$ cat config.mk
export PLATFORM = asap7
export DESIGN_NAME = xmtr_flat
export DESIGN_NICKNAME = d
export VERILOG_FILES = /design/src/rtl/xmtr_if.sv /design/src/rtl/xmtr.sv /design/src/flat_wrapper.sv
export SDC_FILE = /design/constraint.sdc
export NUM_CORES = 1
export LEC_CHECK = 0
export BUFFER_PORTS_ARGS = -buffer_cell BUFx2_ASAP7_75t_R
export CORE_ASPECT_RATIO = 0.8
export CORE_MARGIN = 2
export CORE_UTILIZATION = 57
export CORNER = BC
export CTS_BUF_LIST = BUFx8_ASAP7_75t_R
export DETAILED_ROUTE_END_ITERATION = 8
export PLACE_DENSITY_LB_ADDON = 0.08
export SKIP_CTS_REPAIR_TIMING = 1
export SYNTH_ARGS = -nofsm -noshare
export SYNTH_HDL_FRONTEND = slang
export SYNTH_SLANG_ARGS = --single-unit
$ cat constraint.sdc
# times in ps, capacitances in fF
create_clock -name clock -period 190 [get_ports clock]
set_input_delay 38 -clock clock [delete_from_list [all_inputs] [get_ports clock]]
set_output_delay 38 -clock clock [all_outputs]
set_load 10 [all_outputs]
$ cat src/rtl/xmtr_if.sv
// Host-side bundle for the serial frame transmitter.
//   data_in  : byte to send, sampled while writing is high
//   writing  : write strobe, one byte per cycle high
//   empty    : holding register free (registered)
//   overrun  : sticky, a write hit a full holding register (registered)
//   data_out : serial line, idles low (registered)
// master = host / line side, slave = the transmitter.
interface xmtr_if;
  logic [7:0] data_in;
  logic       writing;
  logic       empty;
  logic       overrun;
  logic       data_out;

  modport master (output data_in, writing, input empty, overrun, data_out);
  modport slave  (input data_in, writing, output empty, overrun, data_out);
endinterface

$ cat src/rtl/xmtr.sv
// Serial frame transmitter. Each byte written into the one-deep holding
// register goes out as a 16-bit frame: header 8'hA5 MSB first, then the byte
// MSB first. A byte queued before the current frame ends follows with no gap.
// Ports:
//   clock : rising-edge clock
//   reset : synchronous, active-high
//   bus   : xmtr_if.slave (data_in, writing, empty, overrun, data_out)
module xmtr (
  input  logic   clock,
  input  logic   reset,
  xmtr_if.slave  bus
);
  localparam logic [7:0] MATCH = 8'hA5;

  typedef enum logic [1:0] {IDLE, HEAD, BODY} state_t;

  state_t     state_q, state_d;
  logic [7:0] hold_q, hold_d;
  logic       full_q, full_d;
  logic       ovr_q, ovr_d;
  logic [7:0] tx_q, tx_d;
  logic [2:0] idx_q, idx_d;
  logic       dout_q, dout_d;
  logic       xfer;    // holding register moves into tx this edge
  logic       accept;

  // State and datapath registers
  always_ff @(posedge clock) begin
    if (reset) begin
      state_q <= IDLE;
      full_q  <= 1'b0;
      ovr_q   <= 1'b0;
      dout_q  <= 1'b0;
      hold_q  <= '0;
      tx_q    <= '0;
      idx_q   <= '0;
    end else begin
      state_q <= state_d;
      full_q  <= full_d;
      ovr_q   <= ovr_d;
      dout_q  <= dout_d;
      hold_q  <= hold_d;
      tx_q    <= tx_d;
      idx_q   <= idx_d;
    end
  end

  // Next state. idx wrapping to 7 marks the end of the header / body.
  always_comb begin
    state_d = state_q;
    case (state_q)
      IDLE:    if (full_q) state_d = HEAD;
      HEAD:    if (idx_q == 3'd7) state_d = BODY;
      BODY:    if (idx_q == 3'd7) state_d = full_q ? HEAD : IDLE;
      default: state_d = IDLE;
    endcase
  end

  // Line, shifter and holding-register updates
  always_comb begin
    tx_d   = tx_q;
    idx_d  = idx_q;
    dout_d = dout_q;
    xfer   = 1'b0;
    case (state_q)
      IDLE: begin
        dout_d = 1'b0;
        xfer   = full_q;
      end
      HEAD: begin
        if (idx_q == 3'd7) begin
          // header done: first body bit, idx reloads to count the other 7
          dout_d = tx_q[7];
          tx_d   = {tx_q[6:0], 1'b0};
          idx_d  = 3'd6;
        end else begin
          dout_d = MATCH[idx_q];
          idx_d  = idx_q - 3'd1;
        end
      end
      BODY: begin
        if (idx_q == 3'd7) begin
          dout_d = 1'b0;
          xfer   = full_q;
        end else begin
          dout_d = tx_q[7];
          tx_d   = {tx_q[6:0], 1'b0};
          idx_d  = idx_q - 3'd1;
        end
      end
      default: dout_d = 1'b0;
    endcase
    if (xfer) begin
      tx_d   = hold_q;
      dout_d = MATCH[7];
      idx_d  = 3'd6;
    end

    // Acceptance looks only at the registered flag, so a write on the
    // transfer edge is still rejected.
    accept = bus.writing & ~full_q;
    hold_d = accept ? bus.data_in : hold_q;
    full_d = accept ? 1'b1 : (xfer ? 1'b0 : full_q);
    ovr_d  = accept ? 1'b0 : (bus.writing ? 1'b1 : ovr_q);
  end

  // Outputs straight from flops
  always_comb begin
    bus.empty    = ~full_q;
    bus.overrun  = ovr_q;
    bus.data_out = dout_q;
  end
endmodule

$ cat src/flat_wrapper.sv
// flat-port wrapper written by rule: the top's interface ports become plain ports
module xmtr_flat 
  (clock, reset, bus_data_in, bus_writing, bus_empty, bus_overrun, bus_data_out);
  xmtr_if bus_i ();
  input  logic clock;
  input  logic reset;
  input wire logic [$bits(bus_i.data_in)-1:0] bus_data_in;
  input wire logic [$bits(bus_i.writing)-1:0] bus_writing;
  output wire logic [$bits(bus_i.empty)-1:0] bus_empty;
  output wire logic [$bits(bus_i.overrun)-1:0] bus_overrun;
  output wire logic [$bits(bus_i.data_out)-1:0] bus_data_out;
  assign bus_i.data_in = bus_data_in;
  assign bus_i.writing = bus_writing;
  assign bus_empty = bus_i.empty;
  assign bus_overrun = bus_i.overrun;
  assign bus_data_out = bus_i.data_out;
  xmtr u_core (.clock(clock), .reset(reset), .bus(bus_i));
endmodule
$ cat asap7_excerpts/config.mk
# Excerpt of asap7/config.mk
# A value set with ?= is a default, which the design's own settings replace.
export DONT_USE_CELLS          = *x1p*_ASAP7* *xp*_ASAP7*
export DONT_USE_CELLS          += SDF* ICG*
export PLACE_DENSITY ?= 0.60
export MIN_ROUTING_LAYER       ?= M2
export MIN_CLK_ROUTING_LAYER   ?= M4
export MAX_ROUTING_LAYER       ?= M7
$ cat asap7_excerpts/tech.lef
# Excerpt of asap7/lef/asap7_tech_1x_201209.lef
LAYER M1
  TYPE ROUTING ;
  DIRECTION VERTICAL ;
  PITCH 0.036 ;
  WIDTH 0.018 ;
END M1
LAYER M2
  TYPE ROUTING ;
  DIRECTION HORIZONTAL ;
  WIDTH 0.018 ;
  PITCH 0.045 0.036 ;
END M2
LAYER M3
  TYPE ROUTING ;
  DIRECTION VERTICAL ;
  PITCH 0.036 ;
  WIDTH 0.018 ;
END M3
LAYER M4
  TYPE ROUTING ;
  DIRECTION HORIZONTAL ;
  PITCH 0.048 ;
  WIDTH 0.024 ;
END M4
LAYER M5
  TYPE ROUTING ;
  DIRECTION VERTICAL ;
  PITCH 0.048 ;
  WIDTH 0.024 ;
END M5
LAYER M6
  TYPE ROUTING ;
  DIRECTION HORIZONTAL ;
  PITCH 0.064 ;
  WIDTH 0.032 ;
END M6
LAYER M7
  TYPE ROUTING ;
  DIRECTION VERTICAL ;
  PITCH 0.064 ;
  WIDTH 0.032 ;
  TYPE ROUTING ;
  DIRECTION VERTICAL ;
END M7
# Excerpt of asap7/lef/asap7sc7p5t_28_R_1x_220121a.lef
SITE asap7sc7p5t
  CLASS CORE ;
  SIZE 0.054 BY 0.270 ;
END asap7sc7p5t
$ cat asap7_excerpts/setRC.tcl
# Excerpt of asap7/setRC.tcl
# Resistance in kohm and capacitance in fF, per um of wire. Final timing uses extracted values instead.
set_layer_rc -layer M2 -resistance 4.62311E-02 -capacitance 1.84542E-01
set_layer_rc -layer M3 -resistance 3.63251E-02 -capacitance 1.53955E-01
set_layer_rc -layer M4 -resistance 2.03083E-02 -capacitance 1.89434E-01
set_layer_rc -layer M5 -resistance 1.93005E-02 -capacitance 1.71593E-01
set_layer_rc -layer M6 -resistance 1.18619E-02 -capacitance 1.76146E-01
set_layer_rc -layer M7 -resistance 1.25311E-02 -capacitance 1.47030E-01
set_wire_rc -signal -resistance 3.23151E-02 -capacitance 1.73323E-01
set_wire_rc -clock -resistance 5.13971E-02 -capacitance 1.44549E-01
$ cat asap7_excerpts/cells.lib
/* Parts of the Liberty data used for synthesis and timing (excerpt, values as in the source).
   Cells: for some kinds of gate, the type with the most instances after synthesis of the first run.
   It also covers part of the worst setup path after synthesis of the first run. Some of that path's
   arcs have their delay table, with only the index points near the path's slews and loads. Of an
   arc's conditions, only those that set its delay on the path are kept. All files have the units
   and conditions of the first. Other cells, attributes and tables are omitted. */
/* asap7/lib/NLDM/asap7sc7p5t_INVBUF_RVT_FF_nldm_220122.lib.gz */
library (asap7sc7p5t_INVBUF_RVT_FF_nldm_211120) {
  delay_model : table_lookup;
  capacitive_load_unit (1,ff);
  leakage_power_unit : "1pW";
  time_unit : "1ps";
  voltage_unit : "1V";
  nom_temperature : 0;
  nom_voltage : 0.77;
  operating_conditions (PVT_0P77V_0C) {
    process : 1;
    temperature : 0;
    voltage : 0.77;
  }
  lu_table_template (delay_template_7x7_x1) {
    variable_1 : input_net_transition;
    variable_2 : total_output_net_capacitance;
  }
  cell (BUFx2_ASAP7_75t_R) {
    area : 0.0729;
    pin (Y) {
      direction : output;
      function : "A";
      max_capacitance : 92.16;
      timing () {
        related_pin : "A";
        timing_sense : positive_unate;
        timing_type : combinational;
        cell_rise (delay_template_7x7_x1) {
          index_1 ("40, 80, 160");
          index_2 ("5.76, 11.52");
          values ( \
            "27.2907, 35.1222", \
            "32.3042, 40.0777", \
            "38.8072, 46.5747" \
          );
        }
      }
    }
    pin (A) {
      direction : input;
      capacitance : 0.577042;
    }
  }
  cell (INVx1_ASAP7_75t_R) {
    area : 0.04374;
    leakage_power () {
      value : 32.6162;
    }
    pin (Y) {
      direction : output;
      function : "!A";
      max_capacitance : 46.08;
    }
    pin (A) {
      direction : input;
      capacitance : 0.683716;
    }
  }
}
/* asap7/lib/NLDM/asap7sc7p5t_OA_RVT_FF_nldm_211120.lib.gz */
library (asap7sc7p5t_OA_RVT_FF_nldm_211120) {
  lu_table_template (delay_template_7x7_x1) {
    variable_1 : input_net_transition;
    variable_2 : total_output_net_capacitance;
  }
  cell (OA211x2_ASAP7_75t_R) {
    area : 0.11664;
    leakage_power () {
      value : 109.87;
    }
    pin (Y) {
      direction : output;
      function : "(A1 * B * C) + (A2 * B * C)";
      max_capacitance : 92.16;
      timing () {
        related_pin : "B";
        timing_sense : positive_unate;
        timing_type : combinational;
        when : "(A1 * A2 * C)";
        cell_fall (delay_template_7x7_x1) {
          index_1 ("5, 10");
          index_2 ("1.44, 2.88");
          values ( \
            "25.5709, 28.4498", \
            "27.1545, 30.0301" \
          );
        }
      }
    }
    pin (A1) {
      direction : input;
      capacitance : 0.541166;
    }
    pin (A2) {
      direction : input;
      capacitance : 0.570419;
    }
    pin (B) {
      direction : input;
      capacitance : 0.437017;
    }
    pin (C) {
      direction : input;
      capacitance : 0.447261;
    }
  }
}
/* asap7/lib/NLDM/asap7sc7p5t_SIMPLE_RVT_FF_nldm_211120.lib.gz */
library (asap7sc7p5t_SIMPLE_RVT_FF_nldm_250407) {
  lu_table_template (delay_template_7x7) {
    variable_1 : input_net_transition;
    variable_2 : total_output_net_capacitance;
  }
  cell (NAND2x1_ASAP7_75t_R) {
    area : 0.08748;
    cell_leakage_power : 73.0228;
    leakage_power () {
      value : 73.0228;
    }
    pin (Y) {
      direction : output;
      function : "(!A) + (!B)";
      max_capacitance : 46.08;
      timing () {
        related_pin : "B";
        timing_sense : negative_unate;
        timing_type : combinational;
        cell_rise (delay_template_7x7) {
          index_1 ("80, 160");
          index_2 ("5.76, 11.52");
          values ( \
            "42.7136, 61.0688", \
            "58.0262, 82.2779" \
          );
        }
        cell_fall (delay_template_7x7) {
          index_1 ("20, 40, 80");
          index_2 ("0.72, 1.44");
          values ( \
            "7.52647, 9.95867", \
            "9.01385, 12.2779", \
            "10.4924, 14.7092" \
          );
        }
      }
    }
    pin (A) {
      direction : input;
      capacitance : 1.07898;
    }
    pin (B) {
      direction : input;
      capacitance : 1.08055;
    }
  }
}
/* asap7/lib/NLDM/asap7sc7p5t_SEQ_RVT_FF_nldm_220123.lib */
library (asap7sc7p5t_SEQ_RVT_FF_nldm_220123) {
  lu_table_template (delay_template_7x7) {
    variable_1 : input_net_transition;
    variable_2 : total_output_net_capacitance;
  }
  cell (DFFHQNx1_ASAP7_75t_R) {
    area : 0.2916;
    leakage_power () {
      value : 150.698;
    }
    pin (QN) {
      direction : output;
      function : "IQN";
      max_capacitance : 46.08;
      timing () {
        related_pin : "CLK";
        timing_sense : non_unate;
        timing_type : rising_edge;
        cell_fall (delay_template_7x7) {
          index_1 ("5, 10, 20");
          index_2 ("11.52, 23.04");
          values ( \
            "65.2031, 92.4605", \
            "66.7169, 93.9906", \
            "69.46, 96.7046" \
          );
        }
      }
    }
    pin (CLK) {
      direction : input;
      capacitance : 0.52201;
    }
    pin (D) {
      direction : input;
      capacitance : 0.62135;
    }
    ff (IQN,IQNN) {
      clocked_on : "CLK";
      next_state : "!D";
    }
  }
}
Use of the excerpt's cells after synthesis of the first run

Cells by type:

| cell             | number | area of all instances (µm²) |
|---|---|---|
| NAND2x1          | 27     | 2.362 |
| DFFHQNx1         | 24     | 6.998 |
| INVx1            | 17     | 0.744 |
| OA211x2          | 14     | 1.633 |
| BUFx2            | 4      | 0.292 |
| other types (18) | 39     | 4.461 |
| all cells        | 125    | 16.490 |

Slew, load and delay along the worst setup path after synthesis of the first run

Ideal clock, no wire load.

Path kind: reg-to-reg
Clock arrival at the launching flip-flop: 0.0 ps

Arcs:

| cell     | pins      | edge in and out | slew at the input (ps) | fanout | load (fF) | cell delay (ps) | output arrival (ps) |
|---|---|---|---|---|---|---|---|
| DFFHQNx1 | CLK -> QN | rise -> fall    | 0.0                    | 7      | 15.02     | 72.0            | 72.0 |
| NAND2x1  | B -> Y    | fall -> rise    | 81.1                   | 8      | 8.13      | 50.5            | 122.5 |
| BUFx2    | A -> Y    | rise -> rise    | 64.6                   | 10     | 6.09      | 30.8            | 153.3 |
| NAND2x1  | B -> Y    | rise -> fall    | 22.1                   | 1      | 0.43      | 6.7             | 160.0 |
| OA211x2  | B -> Y    | fall -> fall    | 8.4                    | 1      | 0.62      | 25.0            | 185.0 |

Data arrival time: 185.0 ps
Required time: 179.9 ps
Slack: -5.1 ps

==> results.toml, run 1 <==
[run_status]
status = "finished, final reports clean"

[yosys]
post_synth_fa_ha_maj_area_fraction = 0
synth_comb_area_leader = "compound AO/OA/AOI/OAI gates"
syn-num-nets = 136
ys_ff_latch = 24
synth_xor_area_frac = 0.00973
avgSynthCellArea_um2 = 0.132
ys.flop_type = "DFFHQNx1"
ys_warn_count = 1
synth_compound_area_frac = 0.263
ys_types = 23
synth_area_um2 = 16.5
ys_seq_area_frac = 0.424
synthCells = 125
synthSimpleGateAreaFrac = 0.218
postSynth.asyncResetShare = 0

[global_routing]
grt_pass1_vias = 1021
grt_usage = 0.0383
grt_first_pass_wirelength_um = 447
grt_max_degree = 18
overflow = 0

[sta]
period_minus_slack_ps = 163
maxSlewViolCount = 0
rsz0062_at_grt = "no"
fin_crit_sh = 0.859
hold_viol_final = 0
worstMarginPinSlew_ps = 102
max_freq_mhz = 6130
finalSetupViolCount = 0
slew_headroom = 0.682
setup_tns_ps = 0
fin_skew_ps = 1.12

[routing]
drtAntennaViolNets = 0
wl_per_cell_um = 1.53
drt-total-wl_um = 267
viasPerCell = 6.26
drt_iter0_markers = 25
firstDrtPassIters = 3
drc = 0
vias = 1095

[place]
gp_congestion = 0.499
io_buffers = 13
dp_hpwl_um = 211

[cells_and_area]
layout_common_cells = "NAND2x1 (27), DFFHQNx1 (23), INVx1 (17)"
diodes = 0
final_nets = 153
area_growth_pct = 15.2
drive_gt1_frac = 0.333
n_fill_cell = 143
fin_util = 0.697
final_common_cell = "NAND2x1"

[critical_path]
cp_max_fo = 8
critPathLaunchType = "flip-flop"
slowest_stage = "DFFHQNx1"
slowest_delay_ps = 44
worstPathCellList = "OR3x2, AO21x1, AOI211x1, AO32x1"
cp.required_ps = 216
critical_path_arrival_ps = 189
crit_type = "flip-flop to flip-flop"
endpoint_kind = "flip-flop"

[cts]
clk_latency_ps = 34
root_buffer = "BUFx8"
clock-sinks = 24
tritoncts = "done"
clk_pin_slew_ps = 12
numCtsBuffers = 3
htree_levels = 1
max-clock-path-buffers = 2

[pwr]
powerDensity_nw_per_um2 = 25300
ir_worst_vdd_mv = 7.40
p_leak_nw = 11.6

[min_path]
min_path_type = "input pin to flip-flop"

[floorplan]
die-area_um2 = 88.2
die_height_um = 8.81
boundaryPins = 14
coreArea_um2 = 27.3
rows = 17
start_util = 0.605
die_x_um = 10.0

[flow_run]
max_cap_viol_count = 0
area by class of cell:
type	count	area, um^2	share of cell area
well taps	34	0.991	0.0522
repair buffers	19	1.47	0.0775
clock buffers	4	0.700	0.0368
multi-input cells	77	8.08	0.425
inverters	17	0.744	0.0391
flip-flops and latches	24	7.01	0.369
registers in the layout (all words and copies together), names as in the netlist:
signal / count
u_core.hold_q: 8
u_core.tx_q: 8
u_core.idx_q: 3
u_core.state_q: 2
u_core.bus.data_out: 1
u_core.bus.overrun: 1
u_core.full_q: 1
critical path, delay by kind of cell (launching register included):
kind / cells / cell delay (ps)
flip-flops: 1 / 44
AND/OR/NAND/NOR: 1 / 35
AO/OA/AOI/OAI: 3 / 75
metrics by stage:
stage | cells | worst slack (ps) | instance area (um^2) | hold WS (ps) | power (mW)
after floorplan | 125 | 13.2 | 16.5 | 44.0 | 0.318
after global placement | 171 | 28.2 | 18.3 | 45.7 | 0.330
after detailed placement | 171 | 24.6 | 18.3 | 46.3 | 0.331
after CTS | 175 | 27.1 | 19.0 | 15.0 | 0.481
after global routing | 175 | 18.1 | 19.0 | 14.9 | 0.492
final | 175 | 26.8 | 19.0 | 15.1 | 0.480
report_power, final:
part / total (mW) / switching (mW) / internal, mW
Clock: 0.154 / 0.0590 / 0.0953
Sequential: 0.224 / 0.0121 / 0.212
Combinational: 0.102 / 0.0539 / 0.0477
synthesized netlist by cell type (2+ instances only):
cell type,count,share of area
AO32x1,8,0.057
AND2x2,2,0.011
INVx1,17,0.045
OA211x2,14,0.099
AO21x1,8,0.042
OA21x2,2,0.012
AND3x1,4,0.021
NAND2x1,27,0.14
DFFHQNx1,24,0.42
BUFx2,4,0.018
AOI21x1,2,0.014
BUFx6f,2,0.018
final timing paths:
path	startpoint	to	slack, ps	cells after the start
max	u_core.idx_q[0]	u_core.tx_q[6]	27	4
min	reset	u_core.idx_q[2]	15	2
max reg2reg	u_core.idx_q[0]	u_core.tx_q[6]	27	4
min reg2reg	u_core.tx_q[4]	u_core.tx_q[4]	46	2
logic make-up (layout without fill, tap and decap cells):
family	after synthesis	in the layout
buffers and inverters	24	40
flip-flops	24	24
AO/OA/AOI/OAI	37	37
XOR/XNOR	1	1
AND/OR/NAND/NOR	39	39
layer usage:
layer | vias to the layer above | track usage | wire (um)
M2 | 586 | 0.0870 | 123
M6 | 0 | 0 | 0
M5 | 0 | 0.0104 | 11
M7 | - | 0 | 0
M3 | 38 | 0.0642 | 106
M4 | 10 | 0.0272 | 25
M1 | 461 | - | -
Power figures use the tool's default switching activity.
==> run 2: changes to the inputs <==
==> constraint.sdc (replaced) <==
# times in ps, capacitances in fF
create_clock -name clock -period 190 [get_ports clock]
set_input_delay 38 -clock clock [delete_from_list [all_inputs] [get_ports clock]]
set_output_delay 38 -clock clock [all_outputs]
set_load 1 [all_outputs]
==> run 2 against run 1 <==
  * Core utilization is 0.59 points higher
  * Maximum frequency is 0.41% higher
  * Routed wire length is 0.75% lower
  * Critical path type unchanged
  * Largest power group unchanged
  * Highest routed layer unchanged
==> results.toml, run 2 (synthesis results as in run 1) <==
[cells_and_area]
diodes = 0
layout_common_cells = "NAND2x1 (27), DFFHQNx1 (24), INVx1 (17)"
fin_util = 0.703
fin_cells = 177
design_area_um2 = 19.2
final_common_cell = "NAND2x1"
top_regs = "u_core.hold_q (8), u_core.tx_q (8), u_core.idx_q (3)"
final_nets = 155
area_growth_pct = 16.2
drive_gt1_frac = 0.336

[critical_path]
reg2reg_from = "u_core.idx_q[1]"
endpoint_kind = "flip-flop"
critPathLaunchType = "flip-flop"
critical_path_arrival_ps = 189
cp_max_fo = 8
crit_type = "flip-flop to flip-flop"
cp.required_ps = 217
rr_endpoint = "u_core.tx_q[3]"
r2r_cells = 4
r2r_setup_slack_ps = 28

[global_routing]
grt_pass1_vias = 1043
grt_first_pass_wirelength_um = 461
m4_usage = 0.0263
overflow = 0
grtUsagem2 = 0.0911
grt.m3_usage = 0.0709
grt_max_degree = 16
top_usage_layer = "M2"
grt_usage = 0.0400

[floorplan]
die_x_um = 10.0
rows = 17
boundaryPins = 14
coreArea_um2 = 27.3
start_util = 0.605
die-area_um2 = 88.2
die_height_um = 8.81

[routing]
firstDrtPassIters = 2
drc = 0
drt-total-wl_um = 265
drtAntennaViolNets = 0
drt_iter0_markers = 31
wl_per_cell_um = 1.50
vias = 1087
viasPerCell = 6.14

[sta]
setup_tns_ps = 0
period_minus_slack_ps = 162
hold_viol_final = 0
worstMarginPinSlew_ps = 55.2
rsz0062_at_grt = "no"
fin_crit_sh = 0.855
fin_skew_ps = 1.21
whs_ps = 15.4
setup_slack_ps = 27.5
slew_headroom = 0.828
max_freq_mhz = 6150
finalSetupViolCount = 0
maxSlewViolCount = 0

[min_path]
hold_start = "reset"
min_path_type = "input pin to flip-flop"
whs_endpoint = "u_core.idx_q[2]"
whs_path_depth = 2

[pwr]
clkPwrFrac = 0.323
p_seq_frac = 0.473
p_sw_frac = 0.247
finalPower_mw = 0.473
p_int_mw = 0.356
power.switching_mw = 0.117
p_leak_nw = 11.8
p_comb_frac = 0.204
powerDensity_nw_per_um2 = 24700
ir_worst_vdd_mv = 6.17

[place]
dp.cells = 173
place_ws_ps = 23.8
gp_congestion = 0.494
io_buffers = 13
place_area_um2 = 18.5
dp_hpwl_um = 210

[cts]
tritoncts = "done"
htree_levels = 1
clk_latency_ps = 34
root_buffer = "BUFx8"
clock-sinks = 24
clk_pin_slew_ps = 12
numCtsBuffers = 3
max-clock-path-buffers = 2

[run_status]
status = "finished, final reports clean"

[flow_run]
max_cap_viol_count = 0
[run 2: how the worst max path moves through the flow]
| stage | endpoint | cells after the start | from | slack [ps] |
|---|---|---|---|---|
| after global placement | u_core.tx_q[0] | 4 | u_core.idx_q[1] | 26 |
| after floorplan | u_core.tx_q[0] | 5 | u_core.idx_q[1] | 26 |
| final | u_core.tx_q[3] | 4 | u_core.idx_q[1] | 28 |
| after global routing | u_core.tx_q[3] | 4 | u_core.idx_q[1] | 20 |
| after detailed placement | u_core.tx_q[0] | 4 | u_core.idx_q[1] | 24 |
| after CTS | u_core.tx_q[7] | 4 | u_core.idx_q[1] | 28 |
[run 2: cell type report]
cell class / instances / area, um^2
Multi-Input combinational cell: 77 / 8.08
Clock buffer: 4 / 0.700
Sequential cell: 24 / 7.00
Timing Repair Buffer: 21 / 1.65
Tap cell: 34 / 0.991
Fill cell: 156 / 8.11
Inverter: 17 / 0.744
[run 2: worst max-delay path, stage by stage (launching register included)]
cell,delay (ps)
DFFHQNx1,46
OR3x2,35
AO21x1,20
AOI211x1,27
AO32x1,27
[run 2: power by group through the flow]
stage          clock [mW]  sequential [mW]  combinational (mW)
5_1_grt             0.162            0.224               0.101
4_1_cts             0.155            0.224              0.0969
3_3_place_gp            0            0.229              0.0957
6_report            0.153            0.223              0.0966
2_1_floorplan           0            0.229              0.0810
3_5_place_dp            0            0.229              0.0963
[run 2: per-layer routing]
layer | up-vias | wire length [um]
M1 | 465 | -
M2 | 558 | 112
M3 | 54 | 115
M4 | 10 | 31
M5 | 0 | 5
M6 | 0 | 0
M7 | - | 0
==> run 3: changes to the inputs <==
--- a/config.mk
+++ b/config.mk
@@ -12,8 +12,10 @@
 export CORNER = BC
 export CTS_BUF_LIST = BUFx8_ASAP7_75t_R
 export DETAILED_ROUTE_END_ITERATION = 8
+export MAX_ROUTING_LAYER = M5
 export PLACE_DENSITY_LB_ADDON = 0.08
 export SKIP_CTS_REPAIR_TIMING = 1
+export SKIP_LAST_GASP = 1
 export SYNTH_ARGS = -nofsm -noshare
 export SYNTH_HDL_FRONTEND = slang
 export SYNTH_SLANG_ARGS = --single-unit
==> run 3 against run 2 <==
  * Sequential cell count unchanged
  * Power barely moved
  * Combinational power about the same
  * Clock skew up 0.46 ps
  * Clock-buffer cell count stayed put
  * Critical endpoint is now u_core.tx_q[7]
  * Highest routed layer unchanged
==> results.toml, run 3 (synthesis results as in run 1) <==
[sta]
hold_viol_final = 0
finalSetupViolCount = 0
maxSlewViolCount = 0
max_freq_mhz = 6170
fin_crit_sh = 0.852
worstMarginPinSlew_ps = 53.9
setup_slack_ps = 28.0
rsz0062_at_grt = "no"
fin_skew_ps = 1.67
slew_headroom = 0.832
whs_ps = 15.3
setup_tns_ps = 0
period_minus_slack_ps = 162

[floorplan]
start_util = 0.605
boundaryPins = 14
die-area_um2 = 88.2
die_height_um = 8.81
rows = 17
coreArea_um2 = 27.3
die_x_um = 10.0

[cts]
numCtsBuffers = 3
htree_levels = 1
tritoncts = "done"
clk_pin_slew_ps = 13
clk_latency_ps = 35
clock-sinks = 24
max-clock-path-buffers = 2
root_buffer = "BUFx8"

[routing]
drt-total-wl_um = 266
drc = 0
firstDrtPassIters = 3
wl_per_cell_um = 1.50
drtAntennaViolNets = 0
drt_iter0_markers = 22
viasPerCell = 6.25
vias = 1106

[critical_path]
worstPathCellList = "OR3x2, AO21x1, AOI211x1, AO32x1"
critPathTopFamily = "compound AO/OA/AOI/OAI gates"
cp_max_fo = 8
critical_path_arrival_ps = 188
critPathLaunchType = "flip-flop"
crit_buf_inv = 0
endpoint_kind = "flip-flop"
slowest_stage = "DFFHQNx1"
cp.required_ps = 216
slowest_delay_ps = 46
crit_type = "flip-flop to flip-flop"

[cells_and_area]
final_common_cell = "NAND2x1"
n_fill_cell = 156
layout_common_cells = "NAND2x1 (27), DFFHQNx1 (24), INVx1 (17)"
design_area_um2 = 19.2
fin_cells = 177
top_regs = "u_core.hold_q (8), u_core.tx_q (8), u_core.idx_q (3)"
drive_gt1_frac = 0.336
diodes = 0
area_growth_pct = 16.2
final_nets = 155
fin_util = 0.703

[pwr]
finalPower_mw = 0.473
ir_worst_vdd_mv = 6.17
p_leak_nw = 11.8
powerDensity_nw_per_um2 = 24700

[global_routing]
top_usage_layer = "M2"
grt_pass1_vias = 1051
grt_max_degree = 16
grt.m3_usage = 0.0705
grt_usage = 0.0522
grt_first_pass_wirelength_um = 458
m4_usage = 0.0253
grtUsagem2 = 0.0919
overflow = 0

[min_path]
min_path_type = "input pin to flip-flop"

[place]
dp_hpwl_um = 210
dp.cells = 173
place_area_um2 = 18.5
place_ws_ps = 23.8
gp_congestion = 0.544
io_buffers = 13

[run_status]
status = "finished, final reports clean"

[flow_run]
max_cap_viol_count = 0
## run 3: path summary, 6_finish.rpt
path | start | endpoint | slack, ps | depth (start not counted)
setup / recovery | u_core.idx_q[1] | u_core.tx_q[7] | 28 | 4
hold / removal | reset | u_core.idx_q[2] | 15 | 2
setup reg to reg | u_core.idx_q[1] | u_core.tx_q[7] | 28 | 4
hold reg to reg | u_core.tx_q[6] | u_core.tx_q[6] | 46 | 2
## run 3: metal layers
metal / share of wire / wire, um
M5: 0.019 / 5
M4: 0.094 / 25
M3: 0.44 / 116
M7: 0 / 0
M2: 0.44 / 117
M6: 0 / 0
## run 3: power by group
group / switching [mW] / total [mW] / internal (mW)
registers: 0.0113 / 0.223 / 0.212
clock network: 0.0575 / 0.153 / 0.0953
logic: 0.0479 / 0.0967 / 0.0487
## run 3: cell type report
cell class | instances | area [um^2] | share of cell area
multi-input combinational | 77 | 8.08 | 0.422
sequential | 24 | 7.00 | 0.365
timing repair buffer | 21 | 1.65 | 0.0860
tap | 34 | 0.991 | 0.0518
inverter | 17 | 0.744 | 0.0388
clock buffer | 4 | 0.700 | 0.0365
## run 3: worst reg2reg max path: cells and delay by family, from the launching register on
| family | cells | stage delay [ps] |
|---|---|---|
| and+or+nand+nor | 1 | 35 |
| DFF | 1 | 46 |
| AOI/OAI and AO/OA | 3 | 74 |
